The PDK used here is IHP SG13G2 with a modified .lib file: the timing, capacitance and power values were changed, while the .lef, .gds and wire RC files are unchanged. All results below are for the modified .lib, and differ from what the original PDK gives.

### config.mk
export PLATFORM = ihp-sg13g2
export DESIGN_NAME = fetch_pc_queue_flat
export DESIGN_NICKNAME = d
export VERILOG_FILES = /design/src/rtl/fetch_pc_queue_if.sv /design/src/rtl/fetch_pc_queue.sv /design/src/flat_wrapper.sv
export SDC_FILE = /design/constraint.sdc
export NUM_CORES = 1
export LEC_CHECK = 0
export BUFFER_PORTS_ARGS = -buffer_cell sg13g2_buf_2
export CAP_MARGIN = 30
export CORE_MARGIN = 20
export CORE_UTILIZATION = 40
export CTS_CLUSTER_DIAMETER = 50
export DETAILED_ROUTE_END_ITERATION = 8
export LIB_FILES = /design/modified/sg13g2_stdcell_typ_1p20V_25C.lib
export SLEW_MARGIN = 20
export SYNTH_ARGS = -nofsm -noshare
export SYNTH_HDL_FRONTEND = slang
export SYNTH_SLANG_ARGS = --single-unit
### constraint.sdc
create_clock -name clk -period 2.7 [get_ports clk]
set_clock_uncertainty 0.05 [all_clocks]
set_input_delay 0.54 -clock clk [delete_from_list [all_inputs] [get_ports clk]]
set_output_delay 0.54 -clock clk [all_outputs]
set_load 0.02 [all_outputs]
### src/rtl/fetch_pc_queue_if.sv
// Fetch-side bus: the instruction-memory request path and the decode-facing
// valid/ready queue head, as seen from the PC/queue block (master).
interface fetch_pc_queue_if #(
    parameter int ADDR_W  = 64,
    parameter int INSTR_W = 32
);
    logic [ADDR_W-1:0]  imem_addr;
    logic               imem_req;
    logic [INSTR_W-1:0] imem_rdata;
    logic               out_valid;
    logic [ADDR_W-1:0]  out_pc;
    logic [INSTR_W-1:0] out_instr;
    logic               out_ready;

    modport master (
        output imem_addr, imem_req, out_valid, out_pc, out_instr,
        input  imem_rdata, out_ready
    );

    modport slave (
        input  imem_addr, imem_req, out_valid, out_pc, out_instr,
        output imem_rdata, out_ready
    );
endinterface

### src/rtl/fetch_pc_queue.sv
// PC generator and fetch buffer: issues sequential or redirected fetches to a
// combinational instruction memory and queues {pc, instr} pairs for decode.
//
//   state      | meaning
//   -----------+---------------------------------------------------------
//   ST_RUN     | fetching whenever enabled and the queue has room
//   ST_HALTED  | no fetches; queue still drains, redirect still moves pc
module fetch_pc_queue #(
    parameter int              ADDR_W      = 64,
    parameter int              INSTR_W     = 32,
    parameter int              INSTR_BYTES = 4,
    parameter logic [ADDR_W-1:0] RESET_PC  = 64'h2000,
    parameter int              DEPTH       = 4,
    localparam int             CNT_W       = $clog2(DEPTH) + 1
) (
    input  logic              clk,
    input  logic              reset,
    input  logic              enable,
    input  logic              redirect_valid,
    input  logic [ADDR_W-1:0] redirect_pc,
    input  logic              halt_req,
    input  logic              resume,
    fetch_pc_queue_if.master  bus,
    output logic              halted,
    output logic [CNT_W-1:0]  count,
    output logic [ADDR_W-1:0] pc
);
    localparam int PTR_W = $clog2(DEPTH);
    localparam logic [ADDR_W-1:0] PC_INC     = ADDR_W'(INSTR_BYTES);
    localparam logic [ADDR_W-1:0] ALIGN_MASK = ~(ADDR_W'(INSTR_BYTES - 1));

    typedef enum logic {ST_RUN, ST_HALTED} state_t;

    state_t             state, state_nx;
    logic [PTR_W-1:0]   rd_ptr, wr_ptr;
    logic [ADDR_W-1:0]  fifo_pc    [DEPTH];
    logic [INSTR_W-1:0] fifo_instr [DEPTH];
    logic               deq, issue, flush;

    assign bus.out_valid = (count != '0);
    assign bus.out_pc    = fifo_pc[rd_ptr];
    assign bus.out_instr = fifo_instr[rd_ptr];
    assign bus.imem_addr = pc;
    assign bus.imem_req  = issue;
    assign halted        = (state == ST_HALTED);

    assign deq   = bus.out_valid & bus.out_ready;
    assign flush = enable & redirect_valid;
    // Full is tolerated when the head leaves in the same cycle.
    assign issue = ~reset & enable & (state == ST_RUN) & ~halt_req & ~redirect_valid
                 & ((count < CNT_W'(DEPTH)) | deq);

    always_ff @(posedge clk or posedge reset) begin
        if (reset) state <= ST_RUN;
        else       state <= state_nx;
    end

    always_comb begin
        state_nx = state;
        if (enable && halt_req)
            state_nx = ST_HALTED;
        else if (enable && resume && state == ST_HALTED)
            state_nx = ST_RUN;
    end

    always_ff @(posedge clk or posedge reset) begin
        if (reset) begin
            pc     <= RESET_PC;
            count  <= '0;
            rd_ptr <= '0;
            wr_ptr <= '0;
        end else if (flush) begin
            pc     <= redirect_pc & ALIGN_MASK;
            count  <= '0;
            rd_ptr <= '0;
            wr_ptr <= '0;
        end else begin
            if (issue) begin
                pc     <= pc + PC_INC;
                wr_ptr <= wr_ptr + PTR_W'(1);
            end
            if (deq)
                rd_ptr <= rd_ptr + PTR_W'(1);
            count <= count + CNT_W'(issue) - CNT_W'(deq);
        end
    end

    // Storage needs no reset: entries are only visible through count.
    always_ff @(posedge clk) begin
        if (issue) begin
            fifo_pc[wr_ptr]    <= pc;
            fifo_instr[wr_ptr] <= bus.imem_rdata;
        end
    end
endmodule

### src/flat_wrapper.sv
// flat-port wrapper written by rule: the top's interface ports become plain ports
module fetch_pc_queue_flat 
#(
    parameter int              ADDR_W      = 64,
    parameter int              INSTR_W     = 32,
    parameter int              INSTR_BYTES = 4,
    parameter logic [ADDR_W-1:0] RESET_PC  = 64'h2000,
    parameter int              DEPTH       = 4,
    localparam int             CNT_W       = $clog2(DEPTH) + 1
)
  (clk, reset, enable, redirect_valid, redirect_pc, halt_req, resume, halted, count, pc, bus_imem_addr, bus_imem_req, bus_out_valid, bus_out_pc, bus_out_instr, bus_imem_rdata, bus_out_ready);
  fetch_pc_queue_if #(.ADDR_W(ADDR_W), .INSTR_W(INSTR_W)) bus_i ();
  input  logic clk;
  input  logic reset;
  input  logic enable;
  input  logic redirect_valid;
  input  logic [ADDR_W-1:0] redirect_pc;
  input  logic halt_req;
  input  logic resume;
  output logic halted;
  output logic [CNT_W-1:0] count;
  output logic [ADDR_W-1:0] pc;
  output wire logic [$bits(bus_i.imem_addr)-1:0] bus_imem_addr;
  output wire logic [$bits(bus_i.imem_req)-1:0] bus_imem_req;
  output wire logic [$bits(bus_i.out_valid)-1:0] bus_out_valid;
  output wire logic [$bits(bus_i.out_pc)-1:0] bus_out_pc;
  output wire logic [$bits(bus_i.out_instr)-1:0] bus_out_instr;
  input wire logic [$bits(bus_i.imem_rdata)-1:0] bus_imem_rdata;
  input wire logic [$bits(bus_i.out_ready)-1:0] bus_out_ready;
  assign bus_imem_addr = bus_i.imem_addr;
  assign bus_imem_req = bus_i.imem_req;
  assign bus_out_valid = bus_i.out_valid;
  assign bus_out_pc = bus_i.out_pc;
  assign bus_out_instr = bus_i.out_instr;
  assign bus_i.imem_rdata = bus_imem_rdata;
  assign bus_i.out_ready = bus_out_ready;
  fetch_pc_queue #(.ADDR_W(ADDR_W), .INSTR_W(INSTR_W), .INSTR_BYTES(INSTR_BYTES), .RESET_PC(RESET_PC), .DEPTH(DEPTH)) u_core (.clk(clk), .reset(reset), .enable(enable), .redirect_valid(redirect_valid), .redirect_pc(redirect_pc), .halt_req(halt_req), .resume(resume), .bus(bus_i), .halted(halted), .count(count), .pc(pc));
endmodule
### ihp-sg13g2_excerpts/config.mk
# From ihp-sg13g2/config.mk (excerpt)
# A value set with ?= is a default, which the design's own settings replace.
export DONT_USE_CELLS += \
sg13g2_lgcp_1 \
sg13g2_sighold \
sg13g2_slgcp_1 \
sg13g2_dfrbp_2
export MIN_ROUTING_LAYER    ?= Metal2
export MAX_ROUTING_LAYER    ?= Metal5
### ihp-sg13g2_excerpts/tech.lef
# From ihp-sg13g2/lef/sg13g2_tech.lef (excerpt)
LAYER Metal2
  TYPE ROUTING ;
  DIRECTION VERTICAL ;
  PITCH 0.48 ;
  WIDTH 0.20 ;
END Metal2
LAYER Metal3
  TYPE ROUTING ;
  DIRECTION HORIZONTAL ;
  PITCH 0.42 ;
  WIDTH 0.20 ;
END Metal3
LAYER Metal4
  TYPE ROUTING ;
  DIRECTION VERTICAL ;
  PITCH 0.48 ;
  WIDTH 0.20 ;
END Metal4
LAYER Metal5
  TYPE ROUTING ;
  DIRECTION HORIZONTAL ;
  PITCH 0.42 ;
  WIDTH 0.20 ;
END Metal5
# From ihp-sg13g2/lef/sg13g2_stdcell.lef (excerpt)
SITE CoreSite
  CLASS CORE ;
  SIZE 0.48 BY 3.78 ;
END CoreSite
### ihp-sg13g2_excerpts/setRC.tcl
# From ihp-sg13g2/setRC.tcl (excerpt)
# Resistance in kohm and capacitance in pF, per um of wire. Final timing uses extracted values instead.
set_layer_rc -layer Metal2 -resistance 2.53519E-03 -capacitance 1.69121E-04
set_layer_rc -layer Metal3 -resistance 1.54329E-03 -capacitance 1.82832E-04
set_layer_rc -layer Metal4 -resistance 6.31424E-04 -capacitance 1.66454E-04
set_layer_rc -layer Metal5 -resistance 6.84051E-04 -capacitance 8.57431E-05
set_wire_rc -signal -resistance 2.07259E-03 -capacitance 1.73072E-04
set_wire_rc -clock -resistance 2.48603E-03 -capacitance 1.44812E-04
### ihp-sg13g2_excerpts/modified/cells.lib
/* modified .lib: these are not the original PDK's values */
/* Excerpt of the modified library that the flow read. Cells: for some kinds of gate, the type with
   the most instances after synthesis of run 1. Some cells of the worst setup path after synthesis
   of run 1 are included. Some of that path's arcs have their delay table, with only the index
   points near the path's slews and loads. Where several tables fit an arc's edges, the slowest sets
   its delay; tables that set no delay on this path are left out. Further tables are examples, with
   their first few index points only. Other cells, attributes and tables are omitted. */
/* /design/modified/sg13g2_stdcell_typ_1p20V_25C.lib (modified) */
library (sg13g2_stdcell_typ_1p20V_25C) {
  delay_model : table_lookup;
  capacitive_load_unit (1,pf);
  leakage_power_unit : "1pW";
  time_unit : "1ns";
  voltage_unit : "1V";
  input_threshold_pct_fall : 50;
  input_threshold_pct_rise : 50;
  nom_voltage : 1.2;
  output_threshold_pct_fall : 50;
  output_threshold_pct_rise : 50;
  slew_lower_threshold_pct_fall : 20;
  slew_lower_threshold_pct_rise : 20;
  slew_upper_threshold_pct_fall : 80;
  slew_upper_threshold_pct_rise : 80;
  power_lut_template (POWER_7x7ds1) {
    variable_1 : input_transition_time;
    variable_2 : total_output_net_capacitance;
  }
  lu_table_template (TIMING_DELAY_7x7ds1) {
    variable_1 : input_net_transition;
    variable_2 : total_output_net_capacitance;
  }
  power_lut_template (passive_POWER_7x1ds1) {
    variable_1 : input_transition_time;
  }
  cell (sg13g2_a21oi_1) {
    area : 9.072;
    cell_leakage_power : 56.0937;
    pin (Y) {
      direction : "output";
      function : "!((A1*A2)+B1)";
      timing () {
        related_pin : "A1";
        timing_sense : negative_unate;
        timing_type : combinational;
        cell_rise (TIMING_DELAY_7x7ds1) {
          index_1 ("0.0186, 0.0966");
          index_2 ("0.001, 0.0234, 0.039");
          values ( \
            "0.0881912, 0.335962, 0.505224", \
            "0.136578, 0.396985, 0.567044" \
          );
        }
      }
    }
    pin (A1) {
      direction : "input";
      capacitance : 0.00370712;
    }
    pin (A2) {
      direction : "input";
      capacitance : 0.00375087;
    }
    pin (B1) {
      direction : "input";
      capacitance : 0.0035403;
    }
  }
  cell (sg13g2_and2_1) {
    area : 9.072;
    cell_leakage_power : 133.482;
    pin (X) {
      direction : "output";
      function : "(A*B)";
      timing () {
        related_pin : "A";
        timing_sense : positive_unate;
        timing_type : combinational;
        cell_rise (TIMING_DELAY_7x7ds1) {
          index_1 ("0.0186, 0.0966");
          index_2 ("0.001, 0.0234, 0.039");
          values ( \
            "0.0921535, 0.187764, 0.248511", \
            "0.136897, 0.233861, 0.294502" \
          );
        }
      }
    }
    pin (A) {
      direction : "input";
      capacitance : 0.00246628;
    }
    pin (B) {
      direction : "input";
      capacitance : 0.00246004;
    }
  }
  cell (sg13g2_buf_1) {
    area : 7.2576;
    cell_leakage_power : 89.3568;
    pin (X) {
      direction : "output";
      function : "A";
      timing () {
        related_pin : "A";
        timing_sense : positive_unate;
        timing_type : combinational;
        cell_rise (TIMING_DELAY_7x7ds1) {
          index_1 ("0.0186, 0.0966, 0.174, 0.3294");
          index_2 ("0.001, 0.0234, 0.039, 0.0648, 0.108, 0.18, 0.3");
          values ( \
            "0.0919467, 0.213333, 0.293948, 0.427015, 0.649293, 1.01975, 1.63664", \
            "0.153502, 0.276072, 0.356819, 0.489677, 0.712294, 1.08258, 1.70006", \
            "0.192008, 0.315941, 0.396535, 0.529616, 0.751936, 1.12278, 1.7395", \
            "0.24588, 0.375002, 0.455444, 0.587924, 0.809984, 1.18047, 1.79775" \
          );
        }
      }
      internal_power () {
        related_pin : "A";
        rise_power (POWER_7x7ds1) {
          index_1 ("0.0186, 0.0966");
          index_2 ("0.001, 0.0234");
          values ( \
            "0.00508583, 0.00545073", \
            "0.00484431, 0.00514341" \
          );
        }
      }
    }
    pin (A) {
      direction : "input";
      capacitance : 0.00226339;
    }
  }
  cell (sg13g2_buf_2) {
    area : 9.072;
    pin (X) {
      direction : "output";
      function : "A";
      timing () {
        related_pin : "A";
        timing_sense : positive_unate;
        timing_type : combinational;
        cell_rise (TIMING_DELAY_7x7ds1) {
          index_1 ("0.0966, 0.174");
          index_2 ("0.0468, 0.078");
          values ( \
            "0.304738, 0.385614", \
            "0.352294, 0.433294" \
          );
        }
      }
    }
    pin (A) {
      direction : "input";
      capacitance : 0.00261926;
    }
  }
  cell (sg13g2_dfrbpq_1) {
    area : 48.9888;
    cell_leakage_power : 250.153;
    pin (Q) {
      direction : "output";
      function : "IQ";
      timing () {
        related_pin : "CLK";
        timing_sense : non_unate;
        timing_type : rising_edge;
        cell_rise (TIMING_DELAY_7x7ds1) {
          index_1 ("0.0186, 0.0966");
          index_2 ("0.001, 0.0234, 0.039");
          values ( \
            "0.29074, 0.412094, 0.492662", \
            "0.360622, 0.483046, 0.563829" \
          );
        }
      }
    }
    pin (CLK) {
      direction : "input";
      capacitance : 0.00324053;
      internal_power () {
        rise_power (passive_POWER_7x1ds1) {
          index_1 ("0.0186, 0.0966, 0.174");
          values ( \
            "0.013919, 0.0134322, 0.0134655" \
          );
        }
      }
    }
    pin (D) {
      direction : "input";
      capacitance : 0.00166096;
    }
    pin (RESET_B) {
      direction : "input";
      capacitance : 0.00595139;
    }
    ff (IQ,IQN) {
      clear : "RESET_B'";
      clocked_on : "CLK";
      next_state : "D";
    }
  }
  cell (sg13g2_inv_1) {
    area : 5.4432;
    cell_leakage_power : 45.3623;
    pin (Y) {
      direction : "output";
      function : "!(A)";
      timing () {
        related_pin : "A";
        timing_sense : negative_unate;
        timing_type : combinational;
        cell_rise (TIMING_DELAY_7x7ds1) {
          index_1 ("0.0186, 0.0966, 0.174");
          index_2 ("0.001, 0.0234, 0.039");
          values ( \
            "0.020976, 0.0865948, 0.1307", \
            "0.0406301, 0.129927, 0.175789", \
            "0.0504485, 0.164251, 0.215462" \
          );
        }
      }
    }
    pin (A) {
      direction : "input";
      capacitance : 0.00272408;
    }
  }
  cell (sg13g2_mux2_1) {
    area : 18.144;
    cell_leakage_power : 177.364;
    pin (X) {
      direction : "output";
      function : "(!S*A0)+(S*A1)";
      internal_power () {
        related_pin : "S";
        rise_power (POWER_7x7ds1) {
          index_1 ("0.0186, 0.0966");
          index_2 ("0.001, 0.0234");
          values ( \
            "0.00707988, 0.00737675", \
            "0.00700864, 0.00729045" \
          );
        }
      }
    }
    pin (A0) {
      direction : "input";
      capacitance : 0.00330885;
    }
    pin (A1) {
      direction : "input";
      capacitance : 0.00343269;
    }
    pin (S) {
      direction : "input";
      capacitance : 0.00600987;
    }
  }
  cell (sg13g2_mux4_1) {
    area : 38.1024;
    pin (X) {
      direction : "output";
      function : "(A0*(!S0*!S1))+(A1*(S0*!S1))+(A2*(!S0*S1))+(A3*(S0*S1))";
      timing () {
        related_pin : "S0";
        timing_sense : negative_unate;
        timing_type : combinational;
        when : "(A2 * !A3 * S1)";
        cell_fall (TIMING_DELAY_7x7ds1) {
          index_1 ("0.6408, 1.263, 2.5074");
          index_2 ("0.001, 0.0234, 0.039");
          values ( \
            "0.532077, 0.654073, 0.713872", \
            "0.653812, 0.776619, 0.836946", \
            "0.823096, 0.948525, 1.01017" \
          );
        }
      }
    }
    pin (A0) {
      direction : "input";
      capacitance : 0.00331106;
    }
    pin (A1) {
      direction : "input";
      capacitance : 0.00328409;
    }
    pin (A2) {
      direction : "input";
      capacitance : 0.00330945;
    }
    pin (A3) {
      direction : "input";
      capacitance : 0.00338294;
    }
    pin (S0) {
      direction : "input";
      capacitance : 0.00981605;
    }
    pin (S1) {
      direction : "input";
      capacitance : 0.00597148;
    }
  }
  cell (sg13g2_nand2_1) {
    area : 7.2576;
    cell_leakage_power : 80.4331;
    pin (Y) {
      direction : "output";
      function : "!(A*B)";
      timing () {
        related_pin : "A";
        timing_sense : negative_unate;
        timing_type : combinational;
        cell_rise (TIMING_DELAY_7x7ds1) {
          index_1 ("0.0186, 0.0966, 0.174");
          index_2 ("0.001, 0.0234");
          values ( \
            "0.0358944, 0.137239", \
            "0.0690548, 0.204631", \
            "0.0856033, 0.258027" \
          );
        }
      }
    }
    pin (A) {
      direction : "input";
      capacitance : 0.00346312;
    }
    pin (B) {
      direction : "input";
      capacitance : 0.00357374;
    }
  }
  cell (sg13g2_nor2_1) {
    area : 7.2576;
    cell_leakage_power : 49.7541;
    pin (Y) {
      direction : "output";
      function : "!(A+B)";
      timing () {
        related_pin : "A";
        timing_sense : negative_unate;
        timing_type : combinational;
        cell_rise (TIMING_DELAY_7x7ds1) {
          index_1 ("0.0186, 0.0966, 0.174");
          index_2 ("0.001, 0.0234");
          values ( \
            "0.0448843, 0.185021", \
            "0.0702033, 0.218323", \
            "0.0839608, 0.24738" \
          );
        }
      }
    }
    pin (A) {
      direction : "input";
      capacitance : 0.00301027;
    }
    pin (B) {
      direction : "input";
      capacitance : 0.00288987;
    }
  }
  cell (sg13g2_o21ai_1) {
    area : 9.072;
    cell_leakage_power : 60.7872;
    pin (Y) {
      direction : "output";
      function : "!((A1+A2)*B1)";
      timing () {
        related_pin : "A1";
        timing_sense : negative_unate;
        timing_type : combinational;
        cell_rise (TIMING_DELAY_7x7ds1) {
          index_1 ("0.0186, 0.0966");
          index_2 ("0.001, 0.0234, 0.039");
          values ( \
            "0.114299, 0.382402, 0.565983", \
            "0.163046, 0.437815, 0.621879" \
          );
        }
      }
    }
    pin (A1) {
      direction : "input";
      capacitance : 0.0032704;
    }
    pin (A2) {
      direction : "input";
      capacitance : 0.00324038;
    }
    pin (B1) {
      direction : "input";
      capacitance : 0.00311334;
    }
  }
  cell (sg13g2_or2_1) {
    area : 9.072;
    cell_leakage_power : 71.2349;
    pin (X) {
      direction : "output";
      function : "(A+B)";
      timing () {
        related_pin : "A";
        timing_sense : positive_unate;
        timing_type : combinational;
        cell_rise (TIMING_DELAY_7x7ds1) {
          index_1 ("0.0186, 0.0966");
          index_2 ("0.001, 0.0234");
          values ( \
            "0.072713, 0.15782", \
            "0.120654, 0.206436" \
          );
        }
      }
    }
    pin (A) {
      direction : "input";
      capacitance : 0.00249344;
    }
    pin (B) {
      direction : "input";
      capacitance : 0.00232009;
    }
  }
  cell (sg13g2_tiehi) {
    area : 7.2576;
    cell_leakage_power : 41.8076;
    pin (L_HI) {
      direction : "output";
      function : "1";
    }
  }
  cell (sg13g2_xnor2_1) {
    area : 14.5152;
    cell_leakage_power : 173.343;
    pin (Y) {
      direction : "output";
      function : "!(A^B)";
      timing () {
        related_pin : "A";
        timing_sense : non_unate;
        timing_type : combinational;
        cell_rise (TIMING_DELAY_7x7ds1) {
          index_1 ("0.0186, 0.0966, 0.174");
          index_2 ("0.001, 0.0234, 0.039");
          values ( \
            "0.0674512, 0.231155, 0.34267", \
            "0.101603, 0.271043, 0.38301", \
            "0.122819, 0.305495, 0.418429" \
          );
        }
      }
    }
    pin (A) {
      direction : "input";
      capacitance : 0.00477852;
    }
    pin (B) {
      direction : "input";
      capacitance : 0.00432506;
    }
  }
}
(results with the modified .lib)
### Yosys cells after proc, flatten, opt, wreduce, memory -nomap -nowiden

Memories as Yosys holds them, arrays and structs flattened.
Index checks and enable logic that the tools add are counted.

| storage, ports and cells | value |
|---|---|
| flip-flop bits (word level) | 72 |
| RAM bits | 384 |
| input port bits | 103 |
| output and inout port bits | 230 |
| logic and storage cells | 43 |
| memories | 2 |

| operators by class | value |
|---|---|
| add/sub/neg operators | 5 |
| magnitude comparators | 1 |
| mux-type cells | 11 |
| bitwise operators | 12 |
| reductions and logical operators | 7 |

Memories:

| name | depth | width | read ports | clocked after Yosys merged registers in | wr ports | line | source |
|---|---|---|---|---|---|---|---|
| u_core.fifo_pc | 4 | 64 | 1 | 0 | 1 | fetch_pc_queue.sv:36 | `logic [ADDR_W-1:0] fifo_pc [DEPTH];` |
| u_core.fifo_instr | 4 | 32 | 1 | 0 | 1 | fetch_pc_queue.sv:37 | `logic [INSTR_W-1:0] fifo_instr [DEPTH];` |

Operator list:

| cell | number |
|---|---|
| $mux W64 | 2 |
| $add A64 B3 Y64 const B | 1 |
| $mux W2 | 4 |
| $and A1 B1 Y1 | 7 |
| $reduce_bool A2 Y1 | 3 |
| $add A2 B1 Y2 const B | 2 |
| $mux W1 | 4 |
| $not A1 Y1 | 4 |
| $add A3 B1 Y3 | 1 |
| $logic_and A1 B1 Y1 | 3 |
| $lt A3 B3 Y1 const B | 1 |
| $mux W3 | 1 |
| $reduce_bool A3 Y1 | 1 |
| $sub A3 B1 Y3 | 1 |
| $or A1 B1 Y1 | 1 |

### Logic depth before layout (Yosys ltp)

Gate-level depths: netlist of run 1.

| depth | value |
|---|---|
| word-level depth | 9 |
| gate-level depth with buffers | 12 |

### Least setup slack after synthesis of run 1

Ideal clock, no wire load.

| timing | value |
|---|---|
| kind | register to output |
| from | register u_core.rd_ptr[0] |
| to | output port bus_out_pc[54] |
| arrival | 2.331 ns |
| data required time | 2.110 ns |
| setup slack | -0.221 ns |
| stages on the path, launching flop included | 5 |
| buffers on the path | 3 |
| cell sequence | dfrbpq_1 -> buf_1 -> buf_2 -> buf_1 -> mux4_1 |

| between the ends | value |
|---|---|
| longest elaborated chain between the ends | 1 |

RTL lines:

| element | line | source |
|---|---|---|
| start: declaration | fetch_pc_queue.sv:35 | `logic [PTR_W-1:0] rd_ptr, wr_ptr;` |
| start signal: assignment | fetch_pc_queue.sv:83 | `rd_ptr <= rd_ptr + PTR_W'(1);` |
| $mem_v2 Z4 W64 | - |  |
| end: declaration | flat_wrapper.sv:26 | `output wire logic [$bits(bus_i.out_pc)-1:0] bus_out_pc;` |

Every way passes these cells.

### Final worst setup path of run 1

| timing | value |
|---|---|
| from | register u_core.rd_ptr[0] |
| to | output port bus_out_instr[6] |

| between the ends | value |
|---|---|
| longest elaborated chain between the ends | 1 |

RTL lines:

| element | line | source |
|---|---|---|
| $mem_v2 Z4 W32 | - |  |
| end: declaration | flat_wrapper.sv:27 | `output wire logic [$bits(bus_i.out_instr)-1:0] bus_out_instr;` |

Every way passes these cells.

### The excerpt's cells in the synthesized netlist of run 1

Instances and area:

| library cell | number | area of all instances (um^2) |
|---|---|---|
| dfrbpq_1 | 446 | 21849.0 |
| mux2_1 | 331 | 6005.7 |
| buf_1 | 157 | 1139.4 |
| nand2_1 | 127 | 921.7 |
| o21ai_1 | 98 | 889.1 |
| mux4_1 | 94 | 3581.6 |
| buf_2 | 62 | 562.5 |
| xnor2_1 | 42 | 609.6 |
| nor2_1 | 28 | 203.2 |
| inv_1 | 25 | 136.1 |
| a21oi_1 | 9 | 81.6 |
| and2_1 | 6 | 54.4 |
| or2_1 | 4 | 36.3 |
| tiehi | 1 | 7.3 |
| types not in the excerpt (22) | 155 | 1841.4 |
| total | 1585 | 37918.9 |

### Cell delays on the worst setup path before layout of run 1

Ideal clock, no wire load.

| launch | value |
|---|---|
| kind | register to output |
| clock arrival at the launching flip-flop | 0.0000 ns |

Arcs:

| library cell | pins | transitions | input slew (ns) | load (pF) | cell delay (ns) |
|---|---|---|---|---|---|
| dfrbpq_1 | CLK->Q | rise->rise | 0.0000 | 0.0023 | 0.2811 |
| buf_1 | A->X | rise->rise | 0.0411 | 0.0141 | 0.1811 |
| buf_2 | A->X | rise->rise | 0.1246 | 0.0723 | 0.3880 |
| buf_1 | A->X | rise->rise | 0.2885 | 0.1102 | 0.8062 |
| mux4_1 | S0->X | rise->fall | 0.8409 | 0.0200 | 0.6749 |

| end of the path | value |
|---|---|
| arrival | 2.3312 ns |
| data required time | 2.1100 ns |
| setup slack | -0.2212 ns |

(results with the modified .lib)
==> out/metrics.cfg, run 1 <==
[clocking]
clock_path_buffers=3
cts_tree=done
cts_made_buffers=93
cts.sinks=446
cts.root.buffer_cell=buf_16
clk_pin_slew_ps=50
hold_buffers=0
ctsHtreeMaxLevel=4
clk_latency_ps=710

[drt]
antenna_left=0
drt-wirelength-per-cell_um=33.0
viasPerCell=5.61
drtIter0Drc=654
drtPass1Iterations=4
vias=14500
route.final.wire_length_mm=85.0
drc=0

[power]
pwr_density_cell_nw_per_um2=442
leakage_nw=2090
finalPower_mw=24.5
max-vdd-ir-drop_mv=12.0

[worst_setup_path]
slowest_stage=dfrbpq_2
startpoint_type=register
endpoint_kind=output port
reg2reg_to=u_core.fifo_pc[2][23]
worstPathArrival_ps=2430
path_cells=buf_8 > buf_16 > buf_16 > mux4_1 > buf_8
slowest_delay_ps=460
r2r_start=u_core.halted
r2r_setup_slack_ps=-230
path_class=reg2out
reg2reg_depth=12
crit_path_max_fanout=6
crit_required_ps=2110

[worst_hold_path]
hold_end=u_core.bus.imem_addr[53]
worstHoldStart=redirect_pc[53]
hold_path.class=in2reg
min_path_cells=3

[yosys]
synth.top_cell.area_share=0.576
yosys.area.top_type=dfrbpq_1
syn_area_sq_um=37900
seq_area_frac_synth=0.576
synth.distinct_cells=36
synth.ff_latch_count=446
synthTopCellsByArea=dfrbpq_1 (58%), mux2_1 (16%), mux4_1 (9.4%)
yosys_warnings=1
syn-mean-instance-area_sq_um=23.9
syn_inst=1585

[finish]
nets=2626
ff_latch_area_sq_um=21900
design_area_sq_um=55400
fin_util=0.596
n_fill_cell=4317
multi_input_area_sq_um=14300
antenna_cells=0
syn2layout_area_growth_pct=46.2
layout-drive-gt1-share=0.294

[grt]
grt_pass1_vias=15600
grt_overflow=0
grt_max_degree=17
antenna_found_initial=0
grtUsageTotal=0.0891
grt_pass1_wl_mm=123

[timing]
hold_ws_ps=102
drv_fanout=1
setup_violations=437
fin_crit_ps=3020
rsz0062_at_grt=yes
slew_headroom=0.790
slew_viol_final=0
max_slew.worst_pin.slew_ps=527
hold_violations=0
timing.final.crit_share=1.12
setup-tns-final_ps=-52190
max_freq_mhz=331
setup_ws_ps=-318

[floorplanning]
die_h_um=348
start_util=0.408
design.die.area_sq_um=121000
io_pins=333
nWellTaps=0
rows=80
die_w_um=348
core-area_sq_um=93000

[status]
outcome=complete, but fails checks
violations=max-fanout violations, negative setup slack

[place]
port_buffers=324
gp_congestion=0.583
post-dp-hpwl_mm=64.1
place_area_sq_um=45600

[job]
drv_cap=0

worst max path at each step:
stage          slack [ps]             start                  endpoint  depth (start not counted)
6_report             -320  u_core.rd_ptr[0]          bus_out_instr[6]                          5
5_1_grt              -480  u_core.rd_ptr[0]            bus_out_pc[16]                          4
4_1_cts              -420  u_core.rd_ptr[0]            bus_out_pc[41]                          4
3_5_place_dp         -900    redirect_valid  u_core.bus.imem_addr[44]                          9
3_3_place_gp         -830            enable  u_core.bus.imem_addr[54]                         11
2_1_floorplan         -90            enable  u_core.bus.imem_addr[55]                         11
cells by family (layout without fill, tap and decap cells):
logic type | Yosys count | after routing | share of synthesized area
flops | 446 | 446 | 0.576
mux | 425 | 425 | 0.253
simple gates | 273 | 273 | 0.0624
buf+inv | 265 | 878 | 0.0577
compound gates | 120 | 120 | 0.0299
xor+xnor | 54 | 54 | 0.0207
other cells | 2 | 382 | 0.000383
final cells by class:
type,count,area share
flip-flops and latches,446,0.394
multi-input cells,872,0.257
repair buffers,702,0.202
clock buffers,120,0.0887
tie cells,382,0.0500
clock inverters,30,0.00511
inverters,26,0.00285
repair_timing:
action,4_1_cts,5_1_grt
pin swaps,39,47
resized for setup,162,182
setup buffers,39,61
endpoints found under the setup margin,339,502
metal layers:
metal   wire length, um  global-route usage  up-vias
Metal2            44900               0.210     6723
Metal1                -                   -     7586
Metal5               15                   0        -
Metal4             1040            0.000765        2
Metal3            39000               0.151      157
cell usage after synthesis:
master / instances
nand2_1: 127
nand3b_1: 3
a221oi_1: 5
buf_4: 18
o21ai_1: 98
buf_2: 62
a21o_1: 1
nor3_1: 26
nand2b_1: 6
nor3_2: 1
and4_1: 1
nor4_1: 18
inv_1: 25
nor4_2: 4
buf_1: 157
nand2_2: 2
dfrbpq_1: 446
inv_8: 1
nor2_1: 28
nand3_1: 18
tielo: 1
or3_1: 1
or2_1: 4
and3_1: 5
mux4_1: 94
tiehi: 1
a21oi_1: 9
xnor2_1: 42
nand4_1: 21
mux2_1: 331
buf_16: 1
buf_8: 1
a22oi_1: 7
and2_1: 6
nor2b_1: 2
xor2_1: 12
where the power goes:
part           switching (mW)  internal [mW]  total [mW]
sequential              0.307           12.3        12.6
combinational            2.01           2.08        4.09
clock                    2.60           5.17        7.77
layout by cell type (no fill, tap or decap), types with 10 or more instances in the layout:
cell	n
dfrbpq_1	439
buf_16	217
nand4_1	21
buf_8	64
nor2_2	10
buf_2	342
xnor2_1	42
inv_1	23
inv_4	15
nand3_1	18
nand2_1	110
nor4_2	19
buf_1	171
mux4_1	94
tiehi	376
nand2_2	19
nor2_1	18
xor2_1	12
nor3_2	18
mux2_1	331
buf_4	28
o21ai_1	98
inv_2	16
state kept, by name, indices dropped and copies added (netlist names):
| name | flops |
|---|---|
| u_core.rd_ptr | 2 |
| u_core.bus.imem_addr | 62 |
| u_core.count | 3 |
| u_core.wr_ptr | 2 |
| u_core.fifo_instr | 128 |
| u_core.halted | 1 |
| u_core.fifo_pc | 248 |
stage by stage:
stage / instances / setup slack [ps]
4_1_cts: 2529 / -421
3_3_place_gp: 2336 / -830
6_report: 2578 / -318
3_5_place_dp: 2340 / -898
2_1_floorplan: 1965 / -85.7
5_1_grt: 2578 / -477
critical path, delay by kind of cell (launching register included):
kind                   cells  cell delay (ps)
multiplexers               1              390
flip-flops                 1              460
buffers and inverters      4              890
(Power assumes the default switching activity.)
==> run 2, diff against run 1 <==
CELL_PAD_IN_SITES_DETAIL_PLACEMENT = 0   (was unset)
CELL_PAD_IN_SITES_GLOBAL_PLACEMENT = 1   (was unset)
CORE_UTILIZATION = 44   (was 40)
PLACE_DENSITY_LB_ADDON = 0.1   (was unset)
(results with the modified .lib)
==> run 2 against run 1 <==
Effect of this change: the run still ends with max-fanout violations, negative setup slack unresolved; fmax is 0.31% lower; register-to-register slack worse by 40 ps; clock power grew 12%; cell count is 0.16% higher; setup slack worse by 9.3 ps; sequential share of layout area is 0.76 points lower; flip-flop and latch count stayed put; critical endpoint is now bus_out_pc[43]; highest routed layer is now Metal4.
==> out/metrics.cfg, run 2 (same netlist as run 1, synthesis figures left out) <==
[place]
port_buffers=324  ; unchanged
place_ws_ps=-623  ; +275 ps
gp_congestion=0.554  ; -4.9%
place_area_sq_um=45700  ; +0.26%
post-dp-hpwl_mm=63.4  ; -1.0%

[power]
switching_share=0.201  ; +0.000437
share_seq_of_total_power=0.492  ; -0.024
p_comb_frac=0.171  ; +0.004
pwr_density_cell_nw_per_um2=454  ; +2.8%
leakage_nw=1670  ; -20%
p_switching_mw=5.16  ; +5.0%
max-vdd-ir-drop_mv=10.3  ; -14%
p_int_mw=20.5  ; +4.7%
pwr-share-clk=0.338  ; +0.021

[timing]
slew_headroom=0.809  ; +0.0189
max_freq_mhz=330  ; -0.31%
slew_viol_final=0  ; unchanged
setup_violations=417  ; -4.6%
hold_violations=0  ; unchanged
drv_fanout=1  ; unchanged
setup_ws_ps=-327  ; -9.35 ps
max_slew.worst_pin.slew_ps=480  ; -47.3 ps
fin_crit_ps=3030  ; +9.35 ps
hold_ws_ps=94.8  ; -6.79 ps
rsz0062_at_grt=yes
timing.final.crit_share=1.12  ; +0.00346

[grt]
metal4_usage=0  ; -0.000765
grtUsageTotal=0.0958  ; +0.00666
antenna_found_initial=0  ; unchanged
grt_max_degree=17  ; unchanged
grt_pass1_vias=15800  ; +1.5%
grtUsagemetal2=0.234  ; +0.0240
grt_overflow=0  ; unchanged
grtUsagemetal3=0.157  ; +0.00539
busiest_layer=Metal2
grt_pass1_wl_mm=123  ; -0.39%

[finish]
syn2layout_area_growth_pct=49.0
nets=2615  ; -0.42%
fin_util=0.671  ; +0.0749
largest_reg_flops=248  ; unchanged
regMostFlops=u_core.fifo_pc
layout-drive-gt1-share=0.300  ; +0.00535
final_cell_mix=dfrbpq_1 (442), tiehi (376), mux2_1 (331)
mostFrequentLayoutCell=dfrbpq_1
antenna_cells=0  ; unchanged
design_area_sq_um=56500  ; +1.9%

[drt]
vias=14200  ; -1.8%
viasPerCell=5.50  ; -2.0%
drc=0  ; unchanged
drtPass1Iterations=4  ; unchanged
drtIter0Drc=632  ; -3.4%
route.final.wire_length_mm=83.3  ; -1.9%
drt-wirelength-per-cell_um=32.3  ; -2.1%
antenna_left=0  ; unchanged

[status]
outcome=complete, but fails checks
violations=max-fanout violations, negative setup slack

[clocking]
cts_tree=done
clk_latency_ps=690  ; -20 ps
clk_pin_slew_ps=50  ; about the same
cts.root.buffer_cell=buf_16
hold_buffers=0  ; unchanged
ctsHtreeMaxLevel=4  ; unchanged
cts.sinks=446  ; unchanged
clock_path_buffers=3  ; unchanged
cts_made_buffers=99  ; +6.5%

[worst_hold_path]
hold_path.class=in2reg
worstHoldStart=redirect_pc[53]

[floorplanning]
core-area_sq_um=84300  ; -9.4%
io_pins=333  ; unchanged
nWellTaps=0  ; unchanged
start_util=0.450  ; +0.0425
design.die.area_sq_um=111000  ; -8.1%
die_h_um=334  ; -4.1%
die_w_um=334  ; -4.1%
rows=76  ; -5.0%

[job]
drv_cap=0  ; unchanged

[worst_setup_path]
endpoint_kind=output port
startpoint=u_core.rd_ptr[0]
r2r_setup_slack_ps=-270  ; -40 ps
r2r_start=u_core.count[2]
startpoint_type=register
crit_path_max_fanout=8  ; +2
crit_required_ps=2110  ; about the same
path_class=reg2out
worstPathArrival_ps=2440  ; about the same

## run 2: cell count changes in the layout (fill, tap and decap cells not counted), moves of 4 or more
cell    before  now
buf_16     217  234
buf_2      342  319
inv_4       15   30
buf_1      171  150
buf_8       64   95
buf_4       28   15
inv_2       16   12
## run 2: worst paths after layout
path                                       endpoint  cells after the start
setup / recovery                     bus_out_pc[43]                      5
hold / removal             u_core.bus.imem_addr[53]                      3
setup reg to reg           u_core.bus.imem_addr[23]                     12
hold reg to reg               u_core.fifo_pc[1][20]                      2
max in group asynchronous  u_core.bus.imem_addr[29]                      5
min in group asynchronous             u_core.halted                      3
## run 2: final cells by class
| cell class | instances | area (sq um) |
|---|---|---|
| Clock buffer | 128 | 5500 |
| Clock inverter | 43 | 432 |
| Fill cell | 3658 | 27700 |
| Inverter | 26 | 154 |
| Multi-Input combinational cell | 872 | 14200 |
| Sequential cell | 446 | 21900 |
| Tie cell | 382 | 2770 |
| Timing Repair Buffer | 685 | 11600 |
## run 2: worst max-delay path, stage by stage (launching register included)
cell and delay [ps]:
dfrbpq_2 450, buf_16 250, buf_16 200, buf_16 200
mux4_1 420, buf_8 220
## run 2: power by group through the flow
stage                     Clock (mW)  Combinational, mW  Sequential, mW
after floorplan                    0               2.39            12.7
after detailed placement           0               3.71            12.8
after CTS                       8.72               4.11            12.6
final                           8.67               4.38            12.6
after global placement             0               3.69            12.8
after global routing            8.99               4.66            12.7
## run 2: metrics by stage
step | total power, mW | TNS [ps] | std cells
6_report | 25.7 | -64320 | 2582
5_1_grt | 26.3 | -188210 | 2582
4_1_cts | 25.4 | -84920 | 2561
3_5_place_dp | 16.5 | -198120 | 2356
3_3_place_gp | 16.5 | -222780 | 2355
2_1_floorplan | 15.1 | -94.5 | 1965
## run 2: per-layer routing
metal   wire length (um)  up-vias  part of all wire
Metal4               773        0            0.0093
Metal1                 -     7592                 -
Metal3             36800       81              0.44
Metal2             45700     6530              0.55
Metal5                 0        -                 0
## run 2: what timing repair did
item                       CTS  global route
setup buffers               36            28
pin swaps                   51            28
setup endpoints to repair  512           538
gates resized for setup    252           127
==> run 3, diff against run 2 <==
RECOVER_POWER = 100   (was unset)
(results with the modified .lib)
==> run 3 against run 2 <==
Effect of this change: the flow still finishes with violations (max-fanout violations, negative setup slack); critical endpoint is now u_core.bus.imem_addr[23]; worst hold slack lost 1.3 ps; non-clock buffer count unchanged; flip-flop and latch count unchanged; sequential share of layout area rose by 0.24 points; global-route usage is the same; largest cell class unchanged; via count grew 0.30%; combinational power shrank 1%; sequential power hardly changed; clock power about the same.
==> out/metrics.cfg, run 3 (same netlist as run 1, synthesis figures left out) <==
[timing]
hold_violations=0  ; unchanged
hold_ws_ps=93.4  ; -1.33 ps
drv_fanout=1  ; unchanged
slew_headroom=0.797  ; -0.0118
fin_crit_ps=3040  ; +9.71 ps
setup_violations=516  ; +24%
rsz0062_at_grt=yes
max_freq_mhz=329  ; -0.32%
setup_ws_ps=-337  ; -9.71 ps
timing.final.crit_share=1.12  ; +0.00360
slew_viol_final=0  ; unchanged
max_slew.worst_pin.slew_ps=509  ; +29.5 ps

[grt]
antenna_found_initial=0  ; unchanged
grt_pass1_vias=15800  ; unchanged
grtUsageTotal=0.0958  ; unchanged
grt_max_degree=17  ; unchanged
grt_overflow=0  ; unchanged
grt_pass1_wl_mm=123  ; unchanged

[drt]
drt-wirelength-per-cell_um=32.3  ; about the same
route.final.wire_length_mm=83.3  ; about the same
viasPerCell=5.52  ; +0.30%
drtPass1Iterations=4  ; unchanged
antenna_left=0  ; unchanged
route.layer.metal2.wl_mm=45.8  ; +0.26%
drtIter0Drc=576  ; -8.9%
drc=0  ; unchanged
metal4_length_um=531  ; -31%
vias=14200  ; +0.30%
wl_metal3_mm=36.9  ; +0.25%

[place]
gp_congestion=0.554  ; unchanged
port_buffers=324  ; unchanged
post-dp-hpwl_mm=63.4  ; unchanged

[finish]
nets=2615  ; unchanged
final_cell_mix=dfrbpq_1 (442), tiehi (376), mux2_1 (331)
antenna_cells=0  ; unchanged
largest_reg_flops=248  ; unchanged
ff_latch_area_sq_um=21900  ; unchanged
syn2layout_area_growth_pct=48.1
n_fill_cell=3713  ; +1.5%
regMostFlops=u_core.fifo_pc
multi_input_area_sq_um=14200  ; about the same
fin_util=0.667  ; -0.00411
layout-drive-gt1-share=0.253  ; -0.0473
mostFrequentLayoutCell=dfrbpq_1

[clocking]
clock_path_buffers=3  ; unchanged
cts.sinks=446  ; unchanged
cts.root.buffer_cell=buf_16
clk_pin_slew_ps=50  ; about the same
ctsHtreeMaxLevel=4  ; unchanged
hold_buffers=0  ; unchanged
clk_latency_ps=690  ; about the same
cts_made_buffers=99  ; unchanged
cts_tree=done

[worst_setup_path]
worstPathArrival_ps=3450  ; +1010 ps
startpoint_type=register
crit_path_max_fanout=8  ; unchanged
endpoint_kind=register
path_class=reg2reg
crit_required_ps=3110  ; +1000 ps

[floorplanning]
design.die.area_sq_um=111000  ; unchanged
io_pins=333  ; unchanged
rows=76  ; unchanged
core-area_sq_um=84300  ; unchanged
nWellTaps=0  ; unchanged
start_util=0.450  ; unchanged
die_w_um=334  ; unchanged
die_h_um=334  ; unchanged

[job]
drv_cap=0  ; unchanged

[status]
outcome=complete, but fails checks
violations=max-fanout violations, negative setup slack

[power]
max-vdd-ir-drop_mv=10.3  ; +0.33%
leakage_nw=1670  ; about the same
pwr_density_cell_nw_per_um2=456  ; +0.41%

[worst_hold_path]
hold_path.class=in2reg

## run 3: changes by cell type in the layout (fill, tap and decap cells not counted)
| cell | change |
|---|---|
| buf_2 | -113 |
| buf_4 | +1 |
| or2_2 | -1 |
| or2_1 | +1 |
| buf_8 | -9 |
| buf_1 | +121 |
## run 3: area by class of cell
class / count / share of cell area
clock buffers: 128 / 0.0979
clock inverters: 43 / 0.00769
inverters: 26 / 0.00275
multi-input cells: 872 / 0.253
flip-flops and latches: 446 / 0.389
tie cells: 382 / 0.0494
repair buffers: 685 / 0.200
## run 3: through the flow
step	instance area, sq um	setup slack (ps)	power (mW)	setup TNS, ps	std cells
after floorplan	40800	-85.7	15.1	-94.5	1965
after CTS	54800	-388	25.4	-84920	2561
after global routing	56200	-554	26.3	-196890	2582
after detailed placement	45700	-623	16.5	-198120	2356
final	56200	-337	25.6	-95630	2582
after global placement	45700	-683	16.5	-222780	2355
## run 3: where the power goes
| part | total (mW) | internal (mW) | switching, mW |
|---|---|---|---|
| sequential | 12.6 | 12.3 | 0.298 |
| combinational | 4.33 | 2.31 | 2.02 |
| clock | 8.67 | 5.83 | 2.83 |
## run 3: routing by layer
metal,global-route usage,part of all wire,vias to the layer above
Metal5,0,0,-
Metal4,0,0.0064,0
Metal2,0.234,0.55,6577
Metal1,-,-,7582
Metal3,0.157,0.44,87
## run 3: path summary, 6_finish.rpt
| check | endpoint | slack (ps) | cells past startpoint | from |
|---|---|---|---|---|
| min in group asynchronous | u_core.halted | 630 | 3 | reset |
| hold / removal | u_core.bus.imem_addr[53] | 90 | 3 | redirect_pc[53] |
| setup reg to reg | u_core.bus.imem_addr[23] | -340 | 12 | u_core.count[2] |
| max in group asynchronous | u_core.bus.imem_addr[55] | 620 | 5 | reset |
| setup / recovery | u_core.bus.imem_addr[23] | -340 | 12 | u_core.count[2] |
| hold reg to reg | u_core.fifo_pc[1][20] | 520 | 2 | u_core.fifo_pc[1][20] |
## run 3: worst max-delay path: stages (launching register included)
cell	delay, ps
dfrbpq_2	370
nand2b_1	90
nand4_1	410
buf_8	350
inv_8	60
buf_16	150
buf_8	130
nand4_1	210
buf_8	320
buf_1	160
nand3_1	90
o21ai_1	140
a21o_1	280
## run 3: timing repair
item,in CTS,in global routing
resized for setup,252,127
endpoints found under the setup margin,512,538
cloned,0,0
setup buffers,36,28
pin swaps,51,28
